This design was run with a modified .lib file in place of the original IHP SG13G2 PDK's. Gate delays, capacitances and power were changed (see the excerpt below), so these are not the results of the original IHP SG13G2. The PDK's .lef, .gds and wire RC files are unchanged.

==> config.mk <==
export PLATFORM = ihp-sg13g2
export DESIGN_NAME = coin_acceptor
export DESIGN_NICKNAME = d
export VERILOG_FILES = /design/src/rtl/coin_acceptor.sv
export SDC_FILE = /design/constraint.sdc
export NUM_CORES = 1
export LEC_CHECK = 0
export BUFFER_PORTS_ARGS = -buffer_cell sg13g2_buf_2
export CAP_MARGIN = 10
export CORE_ASPECT_RATIO = 0.5
export CORE_UTILIZATION = 55
export DETAILED_ROUTE_END_ITERATION = 10
export LIB_FILES = /design/modified/sg13g2_stdcell_typ_1p20V_25C.lib
export PLACE_DENSITY = 0.77
export RECOVER_POWER = 50
export SLEW_MARGIN = 10
export SYNTH_ARGS = -nofsm -noshare
export SYNTH_HDL_FRONTEND = slang
export SYNTH_SLANG_ARGS = --single-unit
==> constraint.sdc <==
create_clock -name clk -period 1.64 [get_ports clk]
set_input_delay 0.082 -clock clk [delete_from_list [all_inputs] [get_ports clk]]
set_output_delay 0.082 -clock clk [all_outputs]
set_load 0.01 [all_outputs]
==> src/rtl/coin_acceptor.sv <==
// Coin-slot front end: synchronises and debounces the quarter/dime sensors, emits one-cycle
// non-overlapping accept pulses, keeps saturating tallies and sticky per-slot jam flags.
module coin_acceptor #(
    parameter int DEBOUNCE = 4,
    parameter int JAM_CYC  = 64,
    parameter int CNT_W    = 8
) (
    input  logic             clk,
    input  logic             rstn,
    input  logic             q_raw,
    input  logic             d_raw,
    output logic             Q_in,
    output logic             D_in,
    output logic [CNT_W-1:0] q_count,
    output logic [CNT_W-1:0] d_count,
    output logic             q_jam,
    output logic             d_jam
);

    localparam int DB_W  = $clog2(DEBOUNCE + 1);
    localparam int JAM_W = $clog2(JAM_CYC + 1);

    typedef enum logic [2:0] {
        IDLE,
        RISE,
        HELD,
        FALL,
        JAMMED
    } chan_state_e;

    function automatic logic [CNT_W-1:0] sat_inc(input logic [CNT_W-1:0] v);
        return (&v) ? v : v + CNT_W'(1);
    endfunction

    // Bit 0 is the quarter slot, bit 1 the dime slot throughout.
    logic [1:0] meta_q;
    logic [1:0] sync_q;
    logic [1:0] acc;
    logic [1:0] jam;

    always_ff @(posedge clk or negedge rstn) begin
        if (!rstn) begin
            meta_q <= '0;
            sync_q <= '0;
        end else begin
            meta_q <= {d_raw, q_raw};
            sync_q <= meta_q;
        end
    end

    for (genvar c = 0; c < 2; c++) begin : g_chan
        chan_state_e      state_q;
        logic [DB_W-1:0]  db_q;
        logic [JAM_W-1:0] jam_cnt_q;
        logic             acc_q;
        logic             jam_q;

        always_ff @(posedge clk or negedge rstn) begin
            if (!rstn) begin
                state_q   <= IDLE;
                db_q      <= '0;
                jam_cnt_q <= '0;
                acc_q     <= 1'b0;
                jam_q     <= 1'b0;
            end else begin
                acc_q <= 1'b0;
                case (state_q)
                    IDLE: begin
                        if (sync_q[c]) begin
                            state_q <= RISE;
                            db_q    <= DB_W'(1);
                        end
                    end
                    RISE: begin
                        if (!sync_q[c]) begin
                            state_q <= IDLE;
                            db_q    <= '0;
                        end else if (db_q == DB_W'(DEBOUNCE - 1)) begin
                            state_q   <= HELD;
                            db_q      <= '0;
                            jam_cnt_q <= '0;
                            acc_q     <= 1'b1;
                        end else begin
                            db_q <= db_q + DB_W'(1);
                        end
                    end
                    HELD: begin
                        if (!sync_q[c]) begin
                            state_q <= FALL;
                            db_q    <= DB_W'(1);
                        end else if (jam_cnt_q == JAM_W'(JAM_CYC - 1)) begin
                            state_q   <= JAMMED;
                            jam_cnt_q <= JAM_W'(JAM_CYC);
                            jam_q     <= 1'b1;
                        end else begin
                            jam_cnt_q <= jam_cnt_q + JAM_W'(1);
                        end
                    end
                    FALL: begin
                        // A short dropout returns to HELD without a new accept;
                        // the jam count keeps running across it.
                        if (sync_q[c]) begin
                            state_q <= HELD;
                            db_q    <= '0;
                        end else if (db_q == DB_W'(DEBOUNCE - 1)) begin
                            state_q   <= IDLE;
                            db_q      <= '0;
                            jam_cnt_q <= '0;
                        end else begin
                            db_q <= db_q + DB_W'(1);
                        end
                    end
                    JAMMED: state_q <= JAMMED;
                    default: begin
                        state_q <= IDLE;
                        db_q    <= '0;
                    end
                endcase
            end
        end

        assign acc[c] = acc_q;
        assign jam[c] = jam_q;
    end

    logic             q_pulse_q;
    logic             d_pulse_q;
    logic             pend_q_q;
    logic             pend_d_q;
    logic [CNT_W-1:0] q_count_q;
    logic [CNT_W-1:0] d_count_q;

    // A pending pulse always goes out first; a colliding fresh accept is parked instead.
    always_ff @(posedge clk or negedge rstn) begin
        if (!rstn) begin
            q_pulse_q <= 1'b0;
            d_pulse_q <= 1'b0;
            pend_q_q  <= 1'b0;
            pend_d_q  <= 1'b0;
            q_count_q <= '0;
            d_count_q <= '0;
        end else begin
            q_pulse_q <= 1'b0;
            d_pulse_q <= 1'b0;
            if (pend_q_q) begin
                q_pulse_q <= 1'b1;
                q_count_q <= sat_inc(q_count_q);
                pend_q_q  <= acc[0];
                pend_d_q  <= pend_d_q | acc[1];
            end else if (pend_d_q) begin
                d_pulse_q <= 1'b1;
                d_count_q <= sat_inc(d_count_q);
                pend_d_q  <= acc[1];
                pend_q_q  <= acc[0];
            end else if (acc[0]) begin
                q_pulse_q <= 1'b1;
                q_count_q <= sat_inc(q_count_q);
                pend_d_q  <= acc[1];
            end else if (acc[1]) begin
                d_pulse_q <= 1'b1;
                d_count_q <= sat_inc(d_count_q);
            end
        end
    end

    assign Q_in    = q_pulse_q;
    assign D_in    = d_pulse_q;
    assign q_count = q_count_q;
    assign d_count = d_count_q;
    assign q_jam   = jam[0];
    assign d_jam   = jam[1];

endmodule

==> ihp-sg13g2_excerpts/config.mk <==
# From ihp-sg13g2/config.mk (excerpt)
# A value set with ?= is a default, which the design's own settings replace.
export DONT_USE_CELLS += \
sg13g2_lgcp_1 \
sg13g2_sighold \
sg13g2_slgcp_1 \
sg13g2_dfrbp_2
export CORE_MARGIN ?= 17.5
export PLACE_DENSITY ?= 0.65
export MIN_ROUTING_LAYER    ?= Metal2
export MAX_ROUTING_LAYER    ?= Metal5
==> ihp-sg13g2_excerpts/tech.lef <==
# From ihp-sg13g2/lef/sg13g2_tech.lef (excerpt)
LAYER Metal2
  TYPE ROUTING ;
  DIRECTION VERTICAL ;
  PITCH 0.48 ;
  WIDTH 0.20 ;
END Metal2
LAYER Metal3
  TYPE ROUTING ;
  DIRECTION HORIZONTAL ;
  PITCH 0.42 ;
  WIDTH 0.20 ;
END Metal3
LAYER Metal4
  TYPE ROUTING ;
  DIRECTION VERTICAL ;
  PITCH 0.48 ;
  WIDTH 0.20 ;
END Metal4
LAYER Metal5
  TYPE ROUTING ;
  DIRECTION HORIZONTAL ;
  PITCH 0.42 ;
  WIDTH 0.20 ;
END Metal5
# From ihp-sg13g2/lef/sg13g2_stdcell.lef (excerpt)
SITE CoreSite
  CLASS CORE ;
  SIZE 0.48 BY 3.78 ;
END CoreSite
==> ihp-sg13g2_excerpts/setRC.tcl <==
# From ihp-sg13g2/setRC.tcl (excerpt)
# kohm/um and pF/um, for estimates until the routed wires are extracted.
set_layer_rc -layer Metal2 -resistance 2.53519E-03 -capacitance 1.69121E-04
set_layer_rc -layer Metal3 -resistance 1.54329E-03 -capacitance 1.82832E-04
set_layer_rc -layer Metal4 -resistance 6.31424E-04 -capacitance 1.66454E-04
set_layer_rc -layer Metal5 -resistance 6.84051E-04 -capacitance 8.57431E-05
set_wire_rc -signal -resistance 2.07259E-03 -capacitance 1.73072E-04
set_wire_rc -clock -resistance 2.48603E-03 -capacitance 1.44812E-04
==> ihp-sg13g2_excerpts/modified/cells.lib <==
/* modified .lib: these are not the original PDK's values */
/* Excerpt of the modified library that the flow read. It holds, for a selection of cell families,
   the type with the most total area after synthesis. It also covers part of the worst setup path
   after synthesis. Delay tables are given for some arcs of that path, cut to the rows and columns
   near its slews and loads. Of an arc's conditions, only those that set its delay on the path are
   kept. The other tables are samples, cut to their first index points. Everything else is left out.
   */
/* /design/modified/sg13g2_stdcell_typ_1p20V_25C.lib (modified) */
library (sg13g2_stdcell_typ_1p20V_25C) {
  delay_model : table_lookup;
  capacitive_load_unit (1,pf);
  leakage_power_unit : "1pW";
  time_unit : "1ns";
  voltage_unit : "1V";
  nom_voltage : 1.2;
  power_lut_template (POWER_7x7ds1) {
    variable_1 : input_transition_time;
    variable_2 : total_output_net_capacitance;
  }
  lu_table_template (TIMING_DELAY_7x7ds1) {
    variable_1 : input_net_transition;
    variable_2 : total_output_net_capacitance;
  }
  power_lut_template (passive_POWER_7x1ds1) {
    variable_1 : input_transition_time;
  }
  cell (sg13g2_a21o_1) {
    area : 12.7008;
    cell_leakage_power : 85.4798;
    pin (X) {
      direction : "output";
      function : "((A1*A2)+B1)";
      timing () {
        related_pin : "A2";
        timing_sense : positive_unate;
        timing_type : combinational;
        when : "!B1";
        cell_fall (TIMING_DELAY_7x7ds1) {
          index_1 ("0.0186, 0.0966");
          index_2 ("0.001, 0.0234");
          values ( \
            "0.10357, 0.169984", \
            "0.135758, 0.20285" \
          );
        }
      }
      timing () {
        related_pin : "B1";
        timing_sense : positive_unate;
        timing_type : combinational;
        when : "(A1 * !A2)";
        cell_fall (TIMING_DELAY_7x7ds1) {
          index_1 ("0.0186, 0.0966");
          index_2 ("0.001, 0.0234");
          values ( \
            "0.0928444, 0.159396", \
            "0.126227, 0.193161" \
          );
        }
      }
    }
    pin (A1) {
      direction : "input";
      capacitance : 0.00255453;
    }
    pin (A2) {
      direction : "input";
      capacitance : 0.0026389;
    }
    pin (B1) {
      direction : "input";
      capacitance : 0.00247373;
    }
  }
  cell (sg13g2_and2_1) {
    area : 9.072;
    cell_leakage_power : 67.4289;
    pin (X) {
      direction : "output";
      function : "(A*B)";
      timing () {
        related_pin : "A";
        timing_sense : positive_unate;
        timing_type : combinational;
        cell_rise (TIMING_DELAY_7x7ds1) {
          index_1 ("0.0186, 0.0966");
          index_2 ("0.001, 0.0234");
          values ( \
            "0.0749162, 0.152643", \
            "0.111291, 0.190117" \
          );
        }
      }
    }
    pin (A) {
      direction : "input";
      capacitance : 0.00251713;
    }
    pin (B) {
      direction : "input";
      capacitance : 0.00251076;
    }
  }
  cell (sg13g2_buf_1) {
    area : 7.2576;
    cell_leakage_power : 65.087;
    pin (X) {
      direction : "output";
      function : "A";
      timing () {
        related_pin : "A";
        timing_sense : positive_unate;
        timing_type : combinational;
        cell_rise (TIMING_DELAY_7x7ds1) {
          index_1 ("0.0186, 0.0966");
          index_2 ("0.001, 0.0234");
          values ( \
            "0.0352876, 0.0818736", \
            "0.0589118, 0.105952" \
          );
        }
      }
    }
    pin (A) {
      direction : "input";
      capacitance : 0.0026029;
    }
  }
  cell (sg13g2_dfrbpq_1) {
    area : 48.9888;
    cell_leakage_power : 347.151;
    pin (Q) {
      direction : "output";
      function : "IQ";
      timing () {
        related_pin : "CLK";
        timing_sense : non_unate;
        timing_type : rising_edge;
        cell_rise (TIMING_DELAY_7x7ds1) {
          index_1 ("0.0186, 0.0966");
          index_2 ("0.0234, 0.039, 0.0648");
          values ( \
            "0.1994, 0.238385, 0.303068", \
            "0.233732, 0.272821, 0.337181" \
          );
        }
      }
    }
    pin (CLK) {
      direction : "input";
      capacitance : 0.0026312;
      internal_power () {
        rise_power (passive_POWER_7x1ds1) {
          index_1 ("0.0186, 0.0966");
          values ( \
            "0.00673855, 0.0065029" \
          );
        }
      }
    }
    pin (D) {
      direction : "input";
      capacitance : 0.00134864;
    }
    pin (RESET_B) {
      direction : "input";
      capacitance : 0.00483233;
    }
    ff (IQ,IQN) {
      clear : "RESET_B'";
      clocked_on : "CLK";
      next_state : "D";
    }
  }
  cell (sg13g2_inv_1) {
    area : 5.4432;
    cell_leakage_power : 61.7431;
    pin (Y) {
      direction : "output";
      function : "!(A)";
      timing () {
        related_pin : "A";
        timing_sense : negative_unate;
        timing_type : combinational;
        cell_fall (TIMING_DELAY_7x7ds1) {
          index_1 ("0.0186, 0.0966, 0.174");
          index_2 ("0.001, 0.0234, 0.039");
          values ( \
            "0.0240594, 0.0872993, 0.128996", \
            "0.0480179, 0.142598, 0.188133", \
            "0.0609922, 0.183793, 0.237368" \
          );
        }
      }
    }
    pin (A) {
      direction : "input";
      capacitance : 0.00392841;
    }
  }
  cell (sg13g2_mux2_1) {
    area : 18.144;
    cell_leakage_power : 150.267;
    pin (X) {
      direction : "output";
      function : "(!S*A0)+(S*A1)";
      timing () {
        related_pin : "A0";
        timing_sense : positive_unate;
        timing_type : combinational;
        cell_rise (TIMING_DELAY_7x7ds1) {
          index_1 ("0.0186, 0.0966");
          index_2 ("0.001, 0.0234, 0.039");
          values ( \
            "0.0832059, 0.157582, 0.204333", \
            "0.120608, 0.195335, 0.242187" \
          );
        }
      }
      internal_power () {
        related_pin : "S";
        rise_power (POWER_7x7ds1) {
          index_1 ("0.0186, 0.0966, 0.174");
          index_2 ("0.001, 0.0234, 0.039");
          values ( \
            "0.00744295, 0.00775504, 0.00777759", \
            "0.00736805, 0.00766432, 0.00771221", \
            "0.00734247, 0.00758068, 0.00763119" \
          );
        }
      }
    }
    pin (A0) {
      direction : "input";
      capacitance : 0.00283616;
    }
    pin (A1) {
      direction : "input";
      capacitance : 0.0029423;
    }
    pin (S) {
      direction : "input";
      capacitance : 0.00515132;
    }
  }
  cell (sg13g2_nand2_1) {
    area : 7.2576;
    cell_leakage_power : 60.9342;
    pin (Y) {
      direction : "output";
      function : "!(A*B)";
      timing () {
        related_pin : "A";
        timing_sense : negative_unate;
        timing_type : combinational;
        cell_rise (TIMING_DELAY_7x7ds1) {
          index_1 ("0.0186, 0.0966");
          index_2 ("0.001, 0.0234, 0.039");
          values ( \
            "0.0206734, 0.0790429, 0.118387", \
            "0.0397721, 0.117857, 0.158605" \
          );
        }
      }
    }
    pin (A) {
      direction : "input";
      capacitance : 0.00274163;
    }
    pin (B) {
      direction : "input";
      capacitance : 0.00282921;
    }
  }
  cell (sg13g2_nor2_1) {
    area : 7.2576;
    cell_leakage_power : 73.8019;
    pin (Y) {
      direction : "output";
      function : "!(A+B)";
      timing () {
        related_pin : "A";
        timing_sense : negative_unate;
        timing_type : combinational;
        cell_rise (TIMING_DELAY_7x7ds1) {
          index_1 ("0.0186, 0.0966, 0.174");
          index_2 ("0.001, 0.0234");
          values ( \
            "0.029783, 0.122771", \
            "0.0465835, 0.144868", \
            "0.0557123, 0.164149" \
          );
        }
      }
    }
    pin (A) {
      direction : "input";
      capacitance : 0.0031319;
    }
    pin (B) {
      direction : "input";
      capacitance : 0.00300663;
    }
  }
  cell (sg13g2_o21ai_1) {
    area : 9.072;
    cell_leakage_power : 136.771;
    pin (Y) {
      direction : "output";
      function : "!((A1+A2)*B1)";
      timing () {
        related_pin : "A1";
        timing_sense : negative_unate;
        timing_type : combinational;
        cell_rise (TIMING_DELAY_7x7ds1) {
          index_1 ("0.0186, 0.0966");
          index_2 ("0.001, 0.0234, 0.039");
          values ( \
            "0.0528048, 0.176665, 0.261477", \
            "0.0753252, 0.202265, 0.287301" \
          );
        }
      }
      internal_power () {
        related_pin : "B1";
        rise_power (POWER_7x7ds1) {
          index_1 ("0.0186, 0.0966, 0.174");
          index_2 ("0.001, 0.0234, 0.039");
          values ( \
            "0.001519, 0.00197964, 0.0019728", \
            "0.00138144, 0.00176794, 0.00180289", \
            "0.00151444, 0.00163819, 0.00176049" \
          );
        }
      }
    }
    pin (A1) {
      direction : "input";
      capacitance : 0.00472017;
    }
    pin (A2) {
      direction : "input";
      capacitance : 0.00467684;
    }
    pin (B1) {
      direction : "input";
      capacitance : 0.00449348;
    }
  }
  cell (sg13g2_or4_1) {
    area : 14.5152;
    cell_leakage_power : 76.9476;
    pin (X) {
      direction : "output";
      function : "(A+B+C+D)";
      timing () {
        related_pin : "A";
        timing_sense : positive_unate;
        timing_type : combinational;
        cell_fall (TIMING_DELAY_7x7ds1) {
          index_1 ("0.0186, 0.0966, 0.174");
          index_2 ("0.001, 0.0234");
          values ( \
            "0.216137, 0.317019", \
            "0.246512, 0.347369", \
            "0.268423, 0.370006" \
          );
        }
      }
    }
    pin (A) {
      direction : "input";
      capacitance : 0.00289839;
    }
    pin (B) {
      direction : "input";
      capacitance : 0.00279681;
    }
    pin (C) {
      direction : "input";
      capacitance : 0.00276012;
    }
    pin (D) {
      direction : "input";
      capacitance : 0.00266816;
    }
  }
  cell (sg13g2_xnor2_1) {
    area : 14.5152;
    cell_leakage_power : 167.5;
    pin (Y) {
      direction : "output";
      function : "!(A^B)";
      timing () {
        related_pin : "A";
        timing_sense : non_unate;
        timing_type : combinational;
        cell_rise (TIMING_DELAY_7x7ds1) {
          index_1 ("0.0186, 0.0966");
          index_2 ("0.001, 0.0234");
          values ( \
            "0.0473246, 0.162181", \
            "0.0712859, 0.190167" \
          );
        }
      }
    }
    pin (A) {
      direction : "input";
      capacitance : 0.00562179;
    }
    pin (B) {
      direction : "input";
      capacitance : 0.00508831;
    }
  }
}
Results with the modified .lib:
Yosys cells after proc, flatten, opt, wreduce, memory -nomap -nowiden. Cells that the tools add are included.

Bits in registers: 54. Bits of input ports: 4. Output and inout bits: 20. Word-level logic and storage cells: 140.

Add/sub/neg operators: 6. Equal/unequal tests: 30. Mux-type cells: 64. Bitwise logic cells: 4. Reductions and logical operators: 18.

Operator list (number): 7-bit two-way mux (10); 3-bit two-way mux (22); 8-bit two-way mux (8); 3-bit one-hot mux with 5 select lines (4); 7-bit one-hot mux with 3 select lines (2); 2-bit != test (second input constant) (11); 3-bit by 2-bit equality test with 1-bit output (second input constant) (6); 1-bit two-way mux (18); 3-bit != test (second input constant) (6); 8-bit by 1-bit adder with 8-bit output (second input constant) (2); 4-bit AND reduction (4); 8-bit AND reduction (2); 3-bit AND reduction (5); 7-bit by 1-bit adder with 7-bit output (second input constant) (2); 7-bit by 6-bit equality test with 1-bit output (second input constant) (2); 3-bit by 1-bit adder with 3-bit output (second input constant) (2); 3-bit by 1-bit equality test with 1-bit output (second input constant) (2); 3-bit equality test (second input constant) (2); 3-bit logical NOT (2); 3-bit nonzero test (2); 2-bit nonzero test (2); 1-bit inverter (3); 2-bit by 1-bit != test with 1-bit output (second input constant) (1); 2-bit AND reduction (1); 1-bit bitwise OR (1).

Logic depth before layout (Yosys ltp).
Word-level depth: 5. Depth in mapped cells: 6. Gate-level depth less buffers: 5.

Worst setup path before layout. No wires, ideal clock.

Kind: register to register. From: reg g_chan[1].state_q[0]. To: reg g_chan[1].jam_cnt_q[2]. Library setup time: 0.107 ns. Arrival: 0.904 ns. Required time: 1.533 ns. Slack: 0.629 ns. Cell stages (with the launch flop): 6. Period minus slack after synthesis: 1.011 ns. Cell sequence: dfrbpq_1 -> inv_1 -> or4_1 -> a21o_1 -> a21o_1 -> a21o_1.

Longest elaborated chain between the ends: 3.

RTL lines: start, declared (line 52) `chan_state_e state_q;`; start signal, assigned (line 60) `state_q <= IDLE;`; start signal, assigned (line 70) `state_q <= RISE;`; start signal, assigned (line 76) `state_q <= IDLE;`; 3-bit by 2-bit equality test with 1-bit output / 3-bit by 1-bit equality test with 1-bit output (equally long branches) (line 67) `case (state_q)`; 2-bit != test (no source line) / 3-bit nonzero test (equally long branches); 4-bit AND reduction (no source line); end signal, assigned (line 93) `jam_cnt_q <= JAM_W'(JAM_CYC);`; end signal, assigned (line 96) `jam_cnt_q <= jam_cnt_q + JAM_W'(1);`; end, declared (line 54) `logic [JAM_W-1:0] jam_cnt_q;`.

Several ways; a longest one is shown, not always the timed one. A chain may end at the register's enable or synchronous reset.

Final worst setup path.
From: reg g_chan[0].state_q[1]. To: reg g_chan[0].jam_cnt_q[5].

Longest elaborated chain between the ends: 3.

RTL lines (line): start, declared (52); start signal, assigned (60); start signal, assigned (70); start signal, assigned (76); 3-bit by 2-bit equality test with 1-bit output / 3-bit by 1-bit equality test with 1-bit output (equally long branches) (67); 2-bit != test (no source line) / 3-bit nonzero test (equally long branches); 4-bit AND reduction (no source line); end signal, assigned (93); end signal, assigned (96); end, declared (54).

Several ways; a longest one is shown, not always the timed one.

The excerpt's cells in the synthesized netlist.
Instances and area: dfrbpq_1 (number 54, area of all instances 2645.4 sq um); mux2_1 (number 13, area of all instances 235.9 sq um); o21ai_1 (number 25, area of all instances 226.8 sq um); nand2_1 (number 27, area of all instances 196.0 sq um); nor2_1 (number 26, area of all instances 188.7 sq um); a21o_1 (number 14, area of all instances 177.8 sq um); inv_1 (number 20, area of all instances 108.9 sq um); and2_1 (number 10, area of all instances 90.7 sq um); or4_1 (number 2, area of all instances 29.0 sq um); xnor2_1 (number 2, area of all instances 29.0 sq um); buf_1 (number 2, area of all instances 14.5 sq um); other types (17) (number 71, area of all instances 721.9 sq um); total (number 266, area of all instances 4664.6 sq um).

Worst setup path after synthesis, arc by arc. No wires, ideal clock.

Kind: register to register. Launch clock arrival: 0.0000 ns.

Arc by arc: dfrbpq_1 (pins CLK to Q, edge in and out rise to rise, input transition 0.0000 ns, load 0.0242 pF, arc delay 0.1932 ns, output arrival 0.1932 ns); inv_1 (pins A to Y, edge in and out rise to fall, input transition 0.0957 ns, load 0.0060 pF, arc delay 0.0690 ns, output arrival 0.2622 ns); or4_1 (pins A to X, edge in and out fall to fall, input transition 0.0476 ns, load 0.0054 pF, arc delay 0.2473 ns, output arrival 0.5096 ns); a21o_1 (pins A2 to X, edge in and out fall to fall, input transition 0.0578 ns, load 0.0167 pF, arc delay 0.1666 ns, output arrival 0.6762 ns); a21o_1 (pins B1 to X, edge in and out fall to fall, input transition 0.0695 ns, load 0.0026 pF, arc delay 0.1194 ns, output arrival 0.7956 ns); a21o_1 (pins A2 to X, edge in and out fall to fall, input transition 0.0279 ns, load 0.0014 pF, arc delay 0.1085 ns, output arrival 0.9040 ns).

Arrival: 0.9040 ns. Required time: 1.5329 ns. Slack: 0.6289 ns.

Results with the modified .lib:
==> flow_metrics.tcl <==
set metrics [dict create \
    drc 0 \
    synthTopCellsByArea "dfrbpq_1, mux2_1, o21ai_1, nand2_1, nor2_1" \
    io_buffers 23 \
    wl_um 6560 \
    cp-start-kind "flip-flop" \
    period_share 0.717 \
    core_um2 7840 \
    cts_tree "built" \
    hpwl_um 4980 \
    ys_ff_latch 54 \
    dpl.cell_count 296 \
    io_pins 24 \
    syn_area_per_cell_um2 17.5 \
    cts_hold_buf 2 \
    power_per_cell_area_nw_per_um2 450 \
    cts-root-buf "buf_4" \
    worstPathArrival_ns 1.24 \
    crit_path_max_fanout 8 \
    drt_pass1_iterations 4 \
    ant_nets 0 \
    antenna_found_initial 0 \
    worst_setup_path_end_kind "flip-flop" \
    p_int_mw 1.61 \
    dr_wl_metal4_um 106 \
    syn_nets 270 \
    fin_nets 313 \
    p_leak_nw 125 \
    tightest_slew_ns 0.213 \
    die_y_um 100 \
    synth_cell_types 28 \
    post-place-ws_ns 0.478 \
    clk_pin_slew_worst_paths_ns 0.04 \
    slew_violations 0 \
    diodes 0 \
    irDropWorstVdd_mv 7.65 \
    outcome "finished clean" \
    max_cap_viol_count 0 \
    synth_area_leader_cell "dfrbpq_1" \
    fin_cells 309 \
    postCtsSetupRepairBufs 0 \
    layout_commonest_cell "dfrbpq_1" \
    vias_per_cell 6.37 \
    switching_power_mw 0.664 \
    initial_utilization 0.595 \
    rsz0062_at_grt "no" \
    area_delta_synth_final_pct 8.48 \
    hp-class "input port to asynchronous set/reset pin" \
    fin_skew_ns 0.00488 \
    row_count 16 \
    overflow 0 \
    p_comb_frac 0.184 \
    clkLatencyLatePin_ns 0.17 \
    dieArea_um2 16500 \
    first_iter_violations 86 \
    crit_type "flip-flop to flip-flop" \
    num_vias 1969 \
    p_clk_frac 0.201 \
    fmax_mhz 851 \
    cts_buffer_depth 2 \
    yosysSeqAreaShare 0.567 \
    timing.slew.headroom 0.915 \
    post_cts_resize_count 0 \
    sw_frac_of_total 0.291 \
    yosys_warnings 1 \
    seq_power_share 0.615 \
    gp_congestion 0.475 \
    drv_fanout 0 \
    numClockSinks 54 \
    tapCellCount 0 \
    drive_gt1_frac 0.0485 \
    rr_worst_depth 5 \
    cts_max_level 3 \
    tns_ns 0 \
    cts_buffers 9 \
    final_cell_mix "dfrbpq_1, buf_1, nand2_1, nor2_1, o21ai_1" \
    fin_util 0.646 \
    synth.cell_area_um2 4660 \
    synth_top_area_share 0.567 \
    syn_inst 266 \
    grt_first_pass_wirelength_um 11100 \
    total_power_mw 2.28 \
    critical_path_required_ns 1.70 \
    finalSetupViolations 0 \
    grt_pass1_vias 1944 \
    grt_util_all_layers 0.0596 \
    period_needed_ns 1.18 \
    wl_metal2_um 3360 \
    detail_route.wl_per_cell_um 21.2 \
    layout_setup_ws_ns 0.464 \
    metal3WireLength_um 3090 \
    grt_max_degree 9 \
    die_x_um 165 \
    hold_viol_final 0 \
]
-- logic make-up after synthesis --
| kind of cell | count (synthesis) | share of synthesized area |
|---|---|---|
| AND/OR/NAND/NOR | 110 | 0.206 |
| AO/OA/AOI/OAI | 62 | 0.136 |
| buffers and inverters | 23 | 0.0284 |
| XOR/XNOR | 4 | 0.0124 |
| flip-flops | 54 | 0.567 |
| multiplexers | 13 | 0.0506 |
-- worst paths after layout --
| check | from | endpoint | slack [ns] |
|---|---|---|---|
| max in group asynchronous | rstn | q_count[2]$_DFFE_PN0P_ | 1.02 |
| min reg2reg | meta_q[0]$_DFF_PN0_ | sync_q[0]$_DFF_PN0_ | 0.18 |
| min in group clk | meta_q[0]$_DFF_PN0_ | sync_q[0]$_DFF_PN0_ | 0.18 |
| max reg2reg | g_chan[0].state_q[1]$_DFFE_PN0P_ | g_chan[0].jam_cnt_q[5]$_DFFE_PN0P_ | 0.46 |
| max | g_chan[0].state_q[1]$_DFFE_PN0P_ | g_chan[0].jam_cnt_q[5]$_DFFE_PN0P_ | 0.46 |
| min | rstn | g_chan[1].jam_cnt_q[3]$_DFFE_PN0P_ | 0.16 |
-- flip-flops by register name, indices dropped and copies added (netlist names) --
| signal | flops |
|---|---|
| meta_q | 2 |
| sync_q | 2 |
| g_chan.acc_q | 2 |
| Q_in | 1 |
| d_count | 8 |
| q_count | 8 |
| d_jam | 1 |
| g_chan.state_q | 6 |
| g_chan.jam_cnt_q | 14 |
| pend_q_q | 1 |
| D_in | 1 |
| g_chan.db_q | 6 |
| q_jam | 1 |
| pend_d_q | 1 |
-- layout make-up --
cell class	count	area, um^2
fill	398	2780
sequential	54	2650
multi-input combinational	189	1880
timing repair buffer	35	279
clock buffer	11	145
inverter	20	109
-- synth_stat cells --
cell      count
dfrbpq_1     54
nand2_1      27
nor2_1       26
o21ai_1      25
inv_1        20
a21oi_1      16
a21o_1       14
mux2_1       13
and2_1       10
nand2b_1      9
nand3_1       9
a22oi_1       5
nor3_1        5
nand4_1       4
nor2b_1       4
nor4_1        4
and4_1        3
or2_1         3
a21oi_2       2
buf_1         2
or4_1         2
xnor2_1       2
xor2_1        2
and3_1        1
buf_2         1
nand2b_2      1
nand3b_1      1
or3_1         1
-- power groups by stage --
stage | Sequential, mW | Combinational (mW) | Clock [mW]
after floorplan | 1.39 | 0.295 | 0
after global placement | 1.40 | 0.413 | 0
after detailed placement | 1.41 | 0.424 | 0
after global routing | 1.43 | 0.475 | 0.520
after CTS | 1.40 | 0.432 | 0.469
final | 1.40 | 0.419 | 0.458
-- stage by stage --
stage,cell area (um^2),hold slack [ns]
global route,5060,0.164
detailed placement,4920,0.153
CTS,5100,0.105
floorplan,4660,0.111
finish,5060,0.163
global placement,4920,0.153
-- worst max-delay path, cell delays in order (launching register included) --
cell	delay, ns
dfrbpq_1	0.24
xnor2_1	0.12
or4_1	0.21
a21o_1	0.23
a21o_1	0.15
a21o_1	0.12
-- routing by layer --
metal,vias up,share of wire,track usage
Metal2,893,0.51,0.150
Metal4,0,0.016,0
Metal5,-,0,0
Metal3,28,0.47,0.0954
Metal1,1048,-,-
(Power assumes the default switching activity.)
